`config.mk`:
```
export PLATFORM = ihp-sg13g2
export DESIGN_NAME = apb_cmd_master_flat
export DESIGN_NICKNAME = d
export VERILOG_FILES = /design/src/rtl/apb_pkg.sv /design/src/rtl/apb_cmd_master_if.sv /design/src/rtl/apb_cmd_master.sv /design/src/flat_wrapper.sv
export SDC_FILE = /design/constraint.sdc
export NUM_CORES = 1
export LEC_CHECK = 0
export BUFFER_PORTS_ARGS = -buffer_cell sg13g2_buf_2
export CORE_UTILIZATION = 45
export CTS_CLUSTER_DIAMETER = 80
export CTS_CLUSTER_SIZE = 8
export DETAILED_ROUTE_END_ITERATION = 7
export GPL_TIMING_DRIVEN = 0
export PLACE_DENSITY = 0.77
export SLEW_MARGIN = 40
export SYNTH_ARGS = -nofsm -noshare
export SYNTH_HDL_FRONTEND = slang
export SYNTH_SLANG_ARGS = --single-unit
```
`constraint.sdc`:
```
create_clock -name pclk -period 1 [get_ports pclk]
set_clock_uncertainty 0.15 [all_clocks]
set_input_delay 0.15 -clock pclk [delete_from_list [all_inputs] [get_ports pclk]]
set_output_delay 0.15 -clock pclk [all_outputs]
set_load 0.01 [all_outputs]
```
`src/rtl/apb_pkg.sv`:
```
// apb_pkg: shared APB master state, command/response types and default widths
package apb_pkg;
  localparam int APB_ADDR_W = 8;
  localparam int APB_DATA_W = 8;
  typedef enum logic [2:0] {RST_MARK, IDLE, SETUP, ACCESS, RESP} apb_mst_state_e;
  typedef struct packed {
    logic                  write;
    logic [APB_ADDR_W-1:0] addr;
    logic [APB_DATA_W-1:0] wdata;
  } apb_cmd_t;
  typedef struct packed {
    logic [APB_DATA_W-1:0] rdata;
    logic                  err;
    logic                  timeout;
  } apb_rsp_t;
endpackage

```
`src/rtl/apb_cmd_master_if.sv`:
```
// apb_cmd_master_if: command stream, response stream and APB bus bundle
interface apb_cmd_master_if
  import apb_pkg::*;
#(
  parameter int ADDR_W = APB_ADDR_W,
  parameter int DATA_W = APB_DATA_W
);
  logic              cmd_valid;
  logic              cmd_ready;
  logic              cmd_write;
  logic [ADDR_W-1:0] cmd_addr;
  logic [DATA_W-1:0] cmd_wdata;
  logic              rsp_valid;
  logic              rsp_ready;
  logic [DATA_W-1:0] rsp_rdata;
  logic              rsp_err;
  logic              rsp_timeout;
  logic              psel;
  logic              penable;
  logic              pwrite;
  logic [ADDR_W-1:0] paddr;
  logic [DATA_W-1:0] pwdata;
  logic [DATA_W-1:0] prdata;
  logic              pready;
  logic              pslverr;
  modport master (
    input  cmd_valid, cmd_write, cmd_addr, cmd_wdata, rsp_ready, prdata, pready, pslverr,
    output cmd_ready, rsp_valid, rsp_rdata, rsp_err, rsp_timeout, psel, penable, pwrite, paddr, pwdata
  );
  modport slave (
    output cmd_valid, cmd_write, cmd_addr, cmd_wdata, rsp_ready, prdata, pready, pslverr,
    input  cmd_ready, rsp_valid, rsp_rdata, rsp_err, rsp_timeout, psel, penable, pwrite, paddr, pwdata
  );
endinterface

```
`src/rtl/apb_cmd_master.sv`:
```
// apb_cmd_master: turns a valid/ready command stream into APB transfers with a wait-state timeout
module apb_cmd_master
  import apb_pkg::*;
#(
  parameter int ADDR_W  = APB_ADDR_W,
  parameter int DATA_W  = APB_DATA_W,
  parameter int TIMEOUT = 16
) (
  input logic              pclk,
  input logic              preset_n,
  apb_cmd_master_if.master bus
);
  localparam int CW = TIMEOUT > 0 ? $clog2(TIMEOUT + 1) : 1;
  localparam logic [CW-1:0] LIM = CW'(TIMEOUT == 0 ? 0 : TIMEOUT - 1);
  apb_mst_state_e state;
  logic [CW-1:0]  cnt;
  logic           timed_out;
  assign bus.cmd_ready = state == IDLE;
  assign timed_out = TIMEOUT != 0 && cnt == LIM;
  // transfer sequencer; every bus and response output is a register written here
  always_ff @(posedge pclk or negedge preset_n) begin
    if (!preset_n) begin
      state           <= RST_MARK;
      cnt             <= '0;
      bus.psel        <= 1'b0;
      bus.penable     <= 1'b0;
      bus.pwrite      <= 1'b0;
      bus.paddr       <= '0;
      bus.pwdata      <= '0;
      bus.rsp_valid   <= 1'b0;
      bus.rsp_rdata   <= '0;
      bus.rsp_err     <= 1'b0;
      bus.rsp_timeout <= 1'b0;
    end else begin
      case (state)
        RST_MARK: state <= IDLE;
        IDLE: if (bus.cmd_valid) begin
          state      <= SETUP;
          cnt        <= '0;
          bus.psel   <= 1'b1;
          bus.pwrite <= bus.cmd_write;
          bus.paddr  <= bus.cmd_addr;
          bus.pwdata <= bus.cmd_wdata;
        end
        SETUP: begin
          state       <= ACCESS;
          bus.penable <= 1'b1;
        end
        ACCESS: if (bus.pready || timed_out) begin
          state           <= RESP;
          bus.psel        <= 1'b0;
          bus.penable     <= 1'b0;
          bus.pwrite      <= 1'b0;
          bus.rsp_valid   <= 1'b1;
          bus.rsp_rdata   <= bus.pready && !bus.pwrite ? bus.prdata : '0;
          bus.rsp_err     <= bus.pready ? bus.pslverr : 1'b1;
          bus.rsp_timeout <= !bus.pready;
        end else begin
          cnt <= cnt == '1 ? cnt : cnt + 1'b1;
        end
        RESP: if (bus.rsp_ready) begin
          state         <= IDLE;
          bus.rsp_valid <= 1'b0;
        end
        default: state <= IDLE;
      endcase
    end
  end
endmodule

```
`src/flat_wrapper.sv`:
```
// flat-port wrapper written by rule: the top's interface ports become plain ports
module apb_cmd_master_flat import apb_pkg::*;
#(
  parameter int ADDR_W  = APB_ADDR_W,
  parameter int DATA_W  = APB_DATA_W,
  parameter int TIMEOUT = 16
)
  (pclk, preset_n, bus_cmd_valid, bus_cmd_write, bus_cmd_addr, bus_cmd_wdata, bus_rsp_ready, bus_prdata, bus_pready, bus_pslverr, bus_cmd_ready, bus_rsp_valid, bus_rsp_rdata, bus_rsp_err, bus_rsp_timeout, bus_psel, bus_penable, bus_pwrite, bus_paddr, bus_pwdata);
  apb_cmd_master_if #(.ADDR_W(ADDR_W), .DATA_W(DATA_W)) bus_i ();
  input logic pclk;
  input logic preset_n;
  input wire logic [$bits(bus_i.cmd_valid)-1:0] bus_cmd_valid;
  input wire logic [$bits(bus_i.cmd_write)-1:0] bus_cmd_write;
  input wire logic [$bits(bus_i.cmd_addr)-1:0] bus_cmd_addr;
  input wire logic [$bits(bus_i.cmd_wdata)-1:0] bus_cmd_wdata;
  input wire logic [$bits(bus_i.rsp_ready)-1:0] bus_rsp_ready;
  input wire logic [$bits(bus_i.prdata)-1:0] bus_prdata;
  input wire logic [$bits(bus_i.pready)-1:0] bus_pready;
  input wire logic [$bits(bus_i.pslverr)-1:0] bus_pslverr;
  output wire logic [$bits(bus_i.cmd_ready)-1:0] bus_cmd_ready;
  output wire logic [$bits(bus_i.rsp_valid)-1:0] bus_rsp_valid;
  output wire logic [$bits(bus_i.rsp_rdata)-1:0] bus_rsp_rdata;
  output wire logic [$bits(bus_i.rsp_err)-1:0] bus_rsp_err;
  output wire logic [$bits(bus_i.rsp_timeout)-1:0] bus_rsp_timeout;
  output wire logic [$bits(bus_i.psel)-1:0] bus_psel;
  output wire logic [$bits(bus_i.penable)-1:0] bus_penable;
  output wire logic [$bits(bus_i.pwrite)-1:0] bus_pwrite;
  output wire logic [$bits(bus_i.paddr)-1:0] bus_paddr;
  output wire logic [$bits(bus_i.pwdata)-1:0] bus_pwdata;
  assign bus_i.cmd_valid = bus_cmd_valid;
  assign bus_i.cmd_write = bus_cmd_write;
  assign bus_i.cmd_addr = bus_cmd_addr;
  assign bus_i.cmd_wdata = bus_cmd_wdata;
  assign bus_i.rsp_ready = bus_rsp_ready;
  assign bus_i.prdata = bus_prdata;
  assign bus_i.pready = bus_pready;
  assign bus_i.pslverr = bus_pslverr;
  assign bus_cmd_ready = bus_i.cmd_ready;
  assign bus_rsp_valid = bus_i.rsp_valid;
  assign bus_rsp_rdata = bus_i.rsp_rdata;
  assign bus_rsp_err = bus_i.rsp_err;
  assign bus_rsp_timeout = bus_i.rsp_timeout;
  assign bus_psel = bus_i.psel;
  assign bus_penable = bus_i.penable;
  assign bus_pwrite = bus_i.pwrite;
  assign bus_paddr = bus_i.paddr;
  assign bus_pwdata = bus_i.pwdata;
  apb_cmd_master #(.ADDR_W(ADDR_W), .DATA_W(DATA_W), .TIMEOUT(TIMEOUT)) u_core (.pclk(pclk), .preset_n(preset_n), .bus(bus_i));
endmodule
```
==> results of run 1 <==
-- metal layers --
layer | share of wire | vias to the layer above
Metal1 | - | 786
Metal2 | 0.60 | 684
Metal3 | 0.38 | 30
Metal4 | 0.020 | 0
Metal5 | 0 | -
-- sequential cells by signal, indices dropped and copies added (netlist names) --
name and count:
u_core.bus.rsp_timeout 1, u_core.bus.penable 1, u_core.state 3, u_core.bus.rsp_rdata 8
u_core.bus.rsp_valid 1, u_core.bus.psel 1, u_core.bus.pwdata 8, u_core.cnt 5
u_core.bus.paddr 8, u_core.bus.rsp_err 1, u_core.bus.pwrite 1
-- cells by family (layout without fill, tap and decap cells) --
kind of cell / count (synthesis) / count (layout) / share of synthesized area
AOI/OAI and AO/OA: 28 / 28 / 0.101
muxes: 17 / 17 / 0.104
DFF: 38 / 38 / 0.629
and+or+nand+nor: 44 / 44 / 0.138
buffers and inverters: 10 / 151 / 0.0276
-- report_power, final --
part           switching, mW  internal (mW)
clock network          0.357          0.392
logic                  0.878           1.26
registers              0.224           2.95
-- worst reg2reg max path, stage delays in order, from the launching register on --
cell      delay, ps
dfrbpq_2        190
nand4_1         170
o21ai_1         200
nand2_2         100
buf_8           100
buf_2            80
a21o_1          100
-- layout by cell type, fill, tap and decap left out, types with 5 or more instances in the layout --
master         count
and2_1            11
buf_8              5
a21o_1             9
dlygate4sd3_1     28
nand2b_1           5
buf_2             65
o21ai_1           10
mux2_1            17
buf_4             10
buf_1             31
inv_1              9
dfrbpq_2           6
dfrbpq_1          32
-- final timing paths --
path,endpoint,slack [ps],cells past startpoint
max,u_core.bus.rsp_rdata[5]$_DFFE_PN0P_,-200,6
min,u_core.bus.rsp_valid$_DFFE_PN0P_,40,4
max reg2reg,u_core.bus.rsp_rdata[5]$_DFFE_PN0P_,-200,6
min reg2reg,u_core.bus.rsp_timeout$_DFFE_PN0P_,140,2
max in group asynchronous,u_core.bus.rsp_rdata[0]$_DFFE_PN0P_,250,3
min in group asynchronous,u_core.cnt[0]$_DFFE_PN0P_,100,2
-- through the flow --
step                      cell area (um2)  instances  utilization
final                                4650        278        0.726
after global routing                 4650        278        0.726
after CTS                            4520        269        0.707
after detailed placement             3600        207        0.563
after global placement               3540        198        0.552
after floorplan                      2980        137            -
-- area by class of cell --
| type | instances | share of cell area |
|---|---|---|
| plain buffers | 3 | 0.0152 |
| clock buffers | 14 | 0.0359 |
| clock inverters | 2 | 0.00234 |
| inverters | 7 | 0.00820 |
| multi-input cells | 89 | 0.227 |
| flip-flops and latches | 38 | 0.403 |
| repair buffers | 125 | 0.308 |
-- what timing repair did --
action | in CTS | in global routing
hold buffers | 25 | 3
hold endpoints to repair | 25 | 3
pin swaps | 12 | 15
setup endpoints to repair | 36 | 38
setup buffers | 28 | 10
gates resized for setup | 22 | 7
==> run metrics, run 1 <==
Post-Route WL ~6800 um; crit path max-delay cell type o21ai_1; RSZ-0062 raised after global routing yes; commonest register cell after synthesis dfrbpq_1; Net Count, Synth ~170; number of DRC markers in iteration 0 44; global route hottest layer Metal2; DRC Markers 0; maximum root-to-sink buffer count 2; Synth Cell Area approximately 3000 um2; H-tree levels 3; synth warn 1; Maximum Capacitance Violations 0; buffers added on ports a little over 60; FF+latch count, synth 38; Metal4 Use GR 0; worst path buffer plus inverter count 2; CP Launch Type flop; Initial Utilization 0.462; leakage power between 150 and 200 nW; Fillers approximately 270; CTS sink cnt 38; multi-input logic area roughly 1100 um2; headroom to the max-slew limit 0.907; crit-path cells nand4_1 -> o21ai_1 -> nand2_2 -> buf_8 -> buf_2 -> a21o_1; Worst Path Required 960 ps; Max Fclk just over 800 MHz; Top Family by Delay on Critical Path compound AO/OA/AOI/OAI gates; outcome finished with violations; Max stage delay on crit path around 200 ps; Metal3 usage 0.0983; Tot GR Track Use 0.0717; Worst-Skew Late Latency 230 ps; max-fanout violation count 0; Final WS setup -203 ps; P per Cell Area 1300 nW/um2; Area contributors post-synth dfrbpq_1, mux2_1, a21o_1, and2_1, o21ai_1; worst hold start bus_rsp_ready; CTS clk-pin slew, worst paths 40 ps; GRT overflow 0; top cell type's share of synthesized area 0.629; largest net degree at the start of global routing 9; critical setup path kind flop to flop; Hold WS approximately 43 ps; violated checks setup timing; vias in the first global route between 1.5k and 2k; CTS tree done; Die Height ~120 um; cell count after synthesis 137; die area approximately 13000 um2; top-count cell post-synth dfrbpq_1; Ports between 60 and 70; Layout area overhead 57.0%; register area share after synthesis 0.629; Die Wd around 120 um; Via density 5.40; Final Hold Viols 0; worst-margin pin slew about 230 ps; Worst Setup SP u_core.cnt[2]$_DFFE_PN0P_; Metal2 Wirelength between 4000 and 5000 um; Core ar. 6400 um2; Max IR drop VDD about 12 mV; Tmin final roughly 1200 ps; CP arrival approximately 1200 ps; Pre-Repair DR Iteration Count 4; TNS Setup -4440 ps; clock root cell buf_4; Final setup viols 37; row count 21; Worst Path Max Fanout 2; initial antenna violation count 0; Tapcells 0; Metal4 WL between 100 and 150 um; clock buffer count from CTS 9; total number of vias roughly 1.5k; first-pass GRT wire length 10700 um; routability congestion estimate from global placement 0.499; hpwl dp 4410 um; cell taking the most area after synthesis dfrbpq_1; worst slack, placed -368 ps; Power Total 6.06 mW; Final nets 304; Period Utilization, post-route 1.20; register area ~1900 um2; Metal3 Wirelength 2560 um; top post-synthesis cells by count dfrbpq_1, mux2_1, and2_1; FF-to-FF Start u_core.cnt[2]$_DFFE_PN0P_; worst min path class primary input to flop; Antenna Nets Post-Route 0; count of final max-slew check failures 0; Crit. End Element flop; syn avg cell area ~22 um2; ant diodes 0; Metal2 GRT Util 0.203; WL/cell around 24 um; count of different cell masters after synthesis 22; proportion of layout cells with a drive suffix above 1 0.371
Note: power is estimated with default switching activity, not from simulation.
==> run 2: changes to the inputs <==
CORE_MARGIN = 20   (was not set)
==> run 2 against run 1 <==
Effect of this change:
- the flow still finishes with violations (setup timing)
- hold slack got worse by 28 ps
- sequential power hardly changed
- maximum frequency is 1.0% lower
- wire length up 16%
- largest cell class unchanged
- register-to-register slack is essentially flat
- via count grew 6.0%
- worst setup slack got worse by 13 ps
- global-route usage down 0.26 points
- highest routed layer unchanged
- cell count shrank 0.36%
- first-iteration DRC count rose by 100%
==> run metrics, run 2 (synthesis gave the netlist of run 1 again) <==
Worst-Skew Late Latency between 200 and 250 ps; Worst R2R Path Depth 6; GRT overflow 0; CP arrival 1170 ps; count of final max-slew check failures 0; row count 20; RSZ-0062 raised after global routing yes; final instance area 4640 um2; Initial Utilization 0.485; Final Hold Viols 0; outcome finished with violations; clock root cell buf_4; Core ar. between 6000 and 7000 um2; hpwl dp between 4000 and 5000 um; Maximum Capacitance Violations 0; die area between 10000 and 15000 um2; R2R setup slack -220 ps; number of DRC markers in iteration 0 88; DRC Markers 0; Metal3 Wirelength 2720 um; leakage power 141 nW; proportion of layout cells with a drive suffix above 1 0.379; multi-input logic area 1060 um2; Largest regs u_core.bus.paddr: 8 flops, u_core.bus.pwdata: 8 flops, u_core.bus.rsp_rdata: 8 flops; Max Fclk 823 MHz; Metal2 Wirelength 4620 um; H-tree levels 3; maximum root-to-sink buffer count 2; reg2reg end u_core.bus.rsp_rdata[4]$_DFFE_PN0P_; Max IR drop VDD around 11 mV; Via density 5.74; initial antenna violation count 0; Layout area overhead 56.8%; Fillers ~220; Period Utilization, post-route 1.22; register area ~1900 um2; Final WS setup -216 ps; CTS sink cnt 38; FF-to-FF Start u_core.cnt[2]$_DFFE_PN0P_; Tapcells 0; Ports between 60 and 70; total number of vias about 1.6k; vias in the first global route around 1.6k; WL/cell roughly 28 um; worst-margin pin slew 242 ps; Pre-Repair DR Iteration Count 4; Antenna Nets Post-Route 0; Metal4 WL between 400 and 500 um; max-fanout violation count 0; clock buffer count from CTS 9; P per Cell Area approximately 1300 nW/um2; largest net degree at the start of global routing 9; Final nets between 300 and 400; Tot GR Track Use 0.0691; first-pass GRT wire length about 11000 um; violated checks setup timing; end of the critical path u_core.bus.rsp_rdata[4]$_DFFE_PN0P_; Worst Path Required approximately 950 ps; commonest non-fill, non-tap cell in the layout buf_2; worst slack, placed -349 ps; Final setup viols 37; CTS tree done; Crit. End Element flop; CTS clk-pin slew, worst paths approximately 40 ps; Area after DPL between 3000 and 4000 um2; ant diodes 0; routability congestion estimate from global placement 0.476; headroom to the max-slew limit 0.904; buffers added on ports 61; critical setup path kind flop to flop; Power Total roughly 6.2 mW; Post-Route WL approximately 7800 um; Tmin final 1220 ps; CP Launch Type flop; Die Wd between 100 and 150 um; Worst Setup SP u_core.cnt[2]$_DFFE_PN0P_; Die Height 121 um; worst min path class primary input to flop; commonest non-fill, non-tap cells in the layout buf_2, buf_1, dfrbpq_1, dlygate4sd3_1, mux2_1; Worst Path Max Fanout 8
run 2: cell count changes in the layout (fill, tap and decap cells not counted):
| cell | delta |
|---|---|
| nand2b_2 | -1 |
| dlygate4sd3_1 | -4 |
| nor3_1 | -1 |
| nand2b_1 | +1 |
| buf_8 | +2 |
| nor2b_1 | +1 |
| dfrbpq_1 | -1 |
| buf_1 | +2 |
| nor3_2 | +1 |
| buf_2 | -1 |
| nor2b_2 | -1 |
| dfrbpq_2 | +1 |
| a21oi_2 | +1 |
| a21oi_1 | -1 |
run 2: layout make-up:
type,instances,share of cell area
clock buffers,14,0.0360
multi-input cells,89,0.228
clock inverters,2,0.00235
repair buffers,124,0.306
flip-flops and latches,38,0.404
plain buffers,3,0.0153
inverters,7,0.00821
run 2: repair_timing:
action	CTS	global route
hold buffers	22	2
hold endpoints to repair	22	2
setup buffers	27	9
setup endpoints to repair	36	37
pin swaps	10	8
resized for setup	20	11
run 2: metal layers:
metal,up-vias,part of all wire,global-route usage
Metal5,-,0,0
Metal4,0,0.061,0
Metal3,74,0.35,0.0892
Metal2,734,0.59,0.201
Metal1,782,-,-
run 2: worst min path at each step:
stage | depth (start not counted) | startpoint | slack, ps | end
2_1_floorplan | 1 | bus_pready | 70 | u_core.bus.rsp_timeout$_DFFE_PN0P_
4_1_cts | 3 | bus_prdata[3] | 2 | u_core.bus.rsp_rdata[3]$_DFFE_PN0P_
5_1_grt | 3 | bus_prdata[5] | 3 | u_core.bus.rsp_rdata[5]$_DFFE_PN0P_
3_3_place_gp | 2 | u_core.bus.rsp_timeout$_DFFE_PN0P_ | 120 | u_core.bus.rsp_timeout$_DFFE_PN0P_
3_5_place_dp | 1 | u_core.cnt[4]$_DFFE_PN0P_ | 130 | u_core.cnt[4]$_DFFE_PN0P_
6_report | 3 | bus_prdata[5] | 20 | u_core.bus.rsp_rdata[5]$_DFFE_PN0P_
run 2: critical path, stage by stage (launching register included):
cell and delay, ps:
dfrbpq_2 190, nand4_1 140, o21ai_1 200, nand2_2 120, buf_8 110, buf_16 70, a21o_1 110
run 2: per-stage QoR:
stage | hold slack, ps | util | cells | setup TNS, ps
final | 15.0 | 0.761 | 277 | -4270
after global routing | 2.68 | 0.761 | 277 | -5690
after CTS | 1.55 | 0.736 | 269 | -2130
after detailed placement | 133 | 0.591 | 207 | -7230
after global placement | 125 | 0.580 | 198 | -2660
after floorplan | 71.8 | - | 137 | -347
run 2: power by group:
part / internal [mW] / switching [mW] / total [mW]
Sequential: 2.95 / 0.241 / 3.19
Combinational: 1.30 / 0.957 / 2.26
Clock: 0.392 / 0.362 / 0.754
==> run 3: changes to the inputs <==
GPL_TIMING_DRIVEN = not set   (was 0)
PLACE_DENSITY = 0.85   (was 0.77)
RECOVER_POWER = 100   (was not set)
==> run 3 against run 2 <==
Effect of this change:
- the run still ends with setup timing unresolved
- die area stayed put
- via count is 5.8% lower
- global-route usage is 0.14 points lower
- first-iteration DRC count is 47% lower
- clock power hardly changed
- worst setup slack better by 120 ps
- power is 4.8% lower
- non-clock buffer count is 4 higher
- count of clock-buffer cells in the layout stayed put
==> run metrics, run 3 (synthesis gave the netlist of run 1 again) <==
outcome finished with violations; violated checks setup timing; TNS Setup -2280 ps; commonest non-fill, non-tap cells in the layout buf_1, buf_2, dfrbpq_1, dlygate4sd3_1, mux2_1; DRC Markers 0; Die Wd between 100 and 150 um; CTS clk-pin slew, worst paths about 40 ps; Max stage delay on crit path about 210 ps; Final nets between 300 and 400; Top Family by Delay on Critical Path simple AND/OR/NAND/NOR gates; initial antenna violation count 0; CP arrival roughly 1000 ps; worst slack, placed -85.3 ps; Max Fclk around 900 MHz; max-fanout violation count 0; vias in the first global route approximately 1.5k; Largest regs u_core.bus.paddr: 8 flops, u_core.bus.pwdata: 8 flops, u_core.bus.rsp_rdata: 8 flops; Via density 5.33; worst min path class primary input to flop; CP Launch Type flop; Initial Utilization 0.485; die area between 10000 and 15000 um2; Worst Path Required ~940 ps; leakage power approximately 140 nW; WL/cell around 25 um; proportion of layout cells with a drive suffix above 1 0.270; row count 20; Maximum Capacitance Violations 0; hpwl dp around 5000 um; RSZ-0062 raised after global routing yes; Max IR drop VDD ~13 mV; Crit. End Element flop; buffers added on ports just over 60; CTS sink cnt 38; Post-Route WL ~7000 um; clock buffer count from CTS 9; Die Height between 100 and 150 um; H-tree levels 3; Layout area overhead 53.3%; P per Cell Area 1300 nW/um2; Pre-Repair DR Iteration Count 4; Period Utilization, post-route 1.10; Worst path most repeated cell buf_2; largest net degree at the start of global routing 9; count of final max-slew check failures 0; Final setup viols 51; maximum root-to-sink buffer count 2; worst path buffer plus inverter count 2; crit path max-delay cell type dfrbpq_2; critical setup path kind flop to flop; Final WS setup -98.9 ps; Worst Path Max Fanout 5; routability congestion estimate from global placement ~0.49; crit-path cells nand3b_1 -> buf_2 -> nor2_2 -> buf_2 -> nand2_2 -> o21ai_1; Ports 62; total number of vias 1498; Final Hold Viols 0; commonest non-fill, non-tap cell in the layout buf_1; CTS tree done; first-pass GRT wire length ~11000 um; Tot GR Track Use 0.0677; Power Total roughly 5.9 mW; ant diodes 0; Tapcells 0; number of DRC markers in iteration 0 47; clock root cell buf_4; GRT overflow 0; Core ar. a little over 6000 um2; headroom to the max-slew limit 0.918; worst-margin pin slew around 210 ps; Antenna Nets Post-Route 0; Worst-Skew Late Latency roughly 230 ps; Tmin final 1100 ps
==> run 3: cell count changes in the layout (fill, tap and decap cells not counted), sizes merged <==
cell,change
dlygate4sd3,+2
buf,+2
==> run 3: worst paths after layout <==
path                            cells past startpoint                               start  slack (ps)                                 end
worst max-delay path                                6         u_core.state[2]$_DFFE_PN0P_        -100           u_core.cnt[1]$_DFFE_PN0P_
worst min-delay path                                3                         bus_pslverr          10      u_core.bus.rsp_err$_DFFE_PN0P_
worst max register to register                      6         u_core.state[2]$_DFFE_PN0P_        -100           u_core.cnt[1]$_DFFE_PN0P_
worst min register to register                      2  u_core.bus.rsp_timeout$_DFFE_PN0P_         140  u_core.bus.rsp_timeout$_DFFE_PN0P_
max in group asynchronous                           4                            preset_n         -50      u_core.bus.rsp_err$_DFFE_PN0P_
min in group asynchronous                           2                            preset_n         450     u_core.bus.paddr[1]$_DFFE_PN0P_
==> run 3: layout make-up <==
| type | instances | area (um2) |
|---|---|---|
| multi-input combinational | 89 | 1060 |
| inverter | 7 | 38.1 |
| clock inverter | 2 | 10.9 |
| sequential | 38 | 1870 |
| timing repair buffer | 131 | 1390 |
| fill | 247 | 1560 |
| clock buffer | 14 | 167 |
==> run 3: through the flow <==
step           utilization  hold WS, ps  cell area (um2)  instances
6_report             0.744         11.3             4540        281
4_1_cts              0.744         1.52             4540        277
5_1_grt              0.744         6.80             4540        281
3_5_place_dp         0.624          127             3800        231
2_1_floorplan            -         71.8             2980        137
3_3_place_gp         0.624          124             3800        231
==> run 3: power by group <==
part,switching (mW),internal [mW]
clock,0.364,0.392
sequential,0.215,2.95
combinational,0.893,1.10
total,1.47,4.44
==> run 3: worst min-delay path, delay by kind of cell <==
family | cells | cell delay, ps
simple gates | 1 | 60
buf+inv | 1 | 60
compound gates | 1 | 80
==> run 3: per-layer routing <==
metal	track usage	up-vias	wire length, um
Metal4	0.00559	0	219
Metal1	-	794	-
Metal5	0	-	0
Metal2	0.192	672	4320
Metal3	0.0872	32	2500
==> run 3: what timing repair did <==
action | in CTS | in global routing
hold buffers | 25 | 1
endpoints found under the setup margin | 33 | 38
cloned | 0 | 0
pin swaps | 6 | 10
gates resized for setup | 18 | 6
setup buffers | 5 | 5
endpoints found under the hold margin | 25 | 3
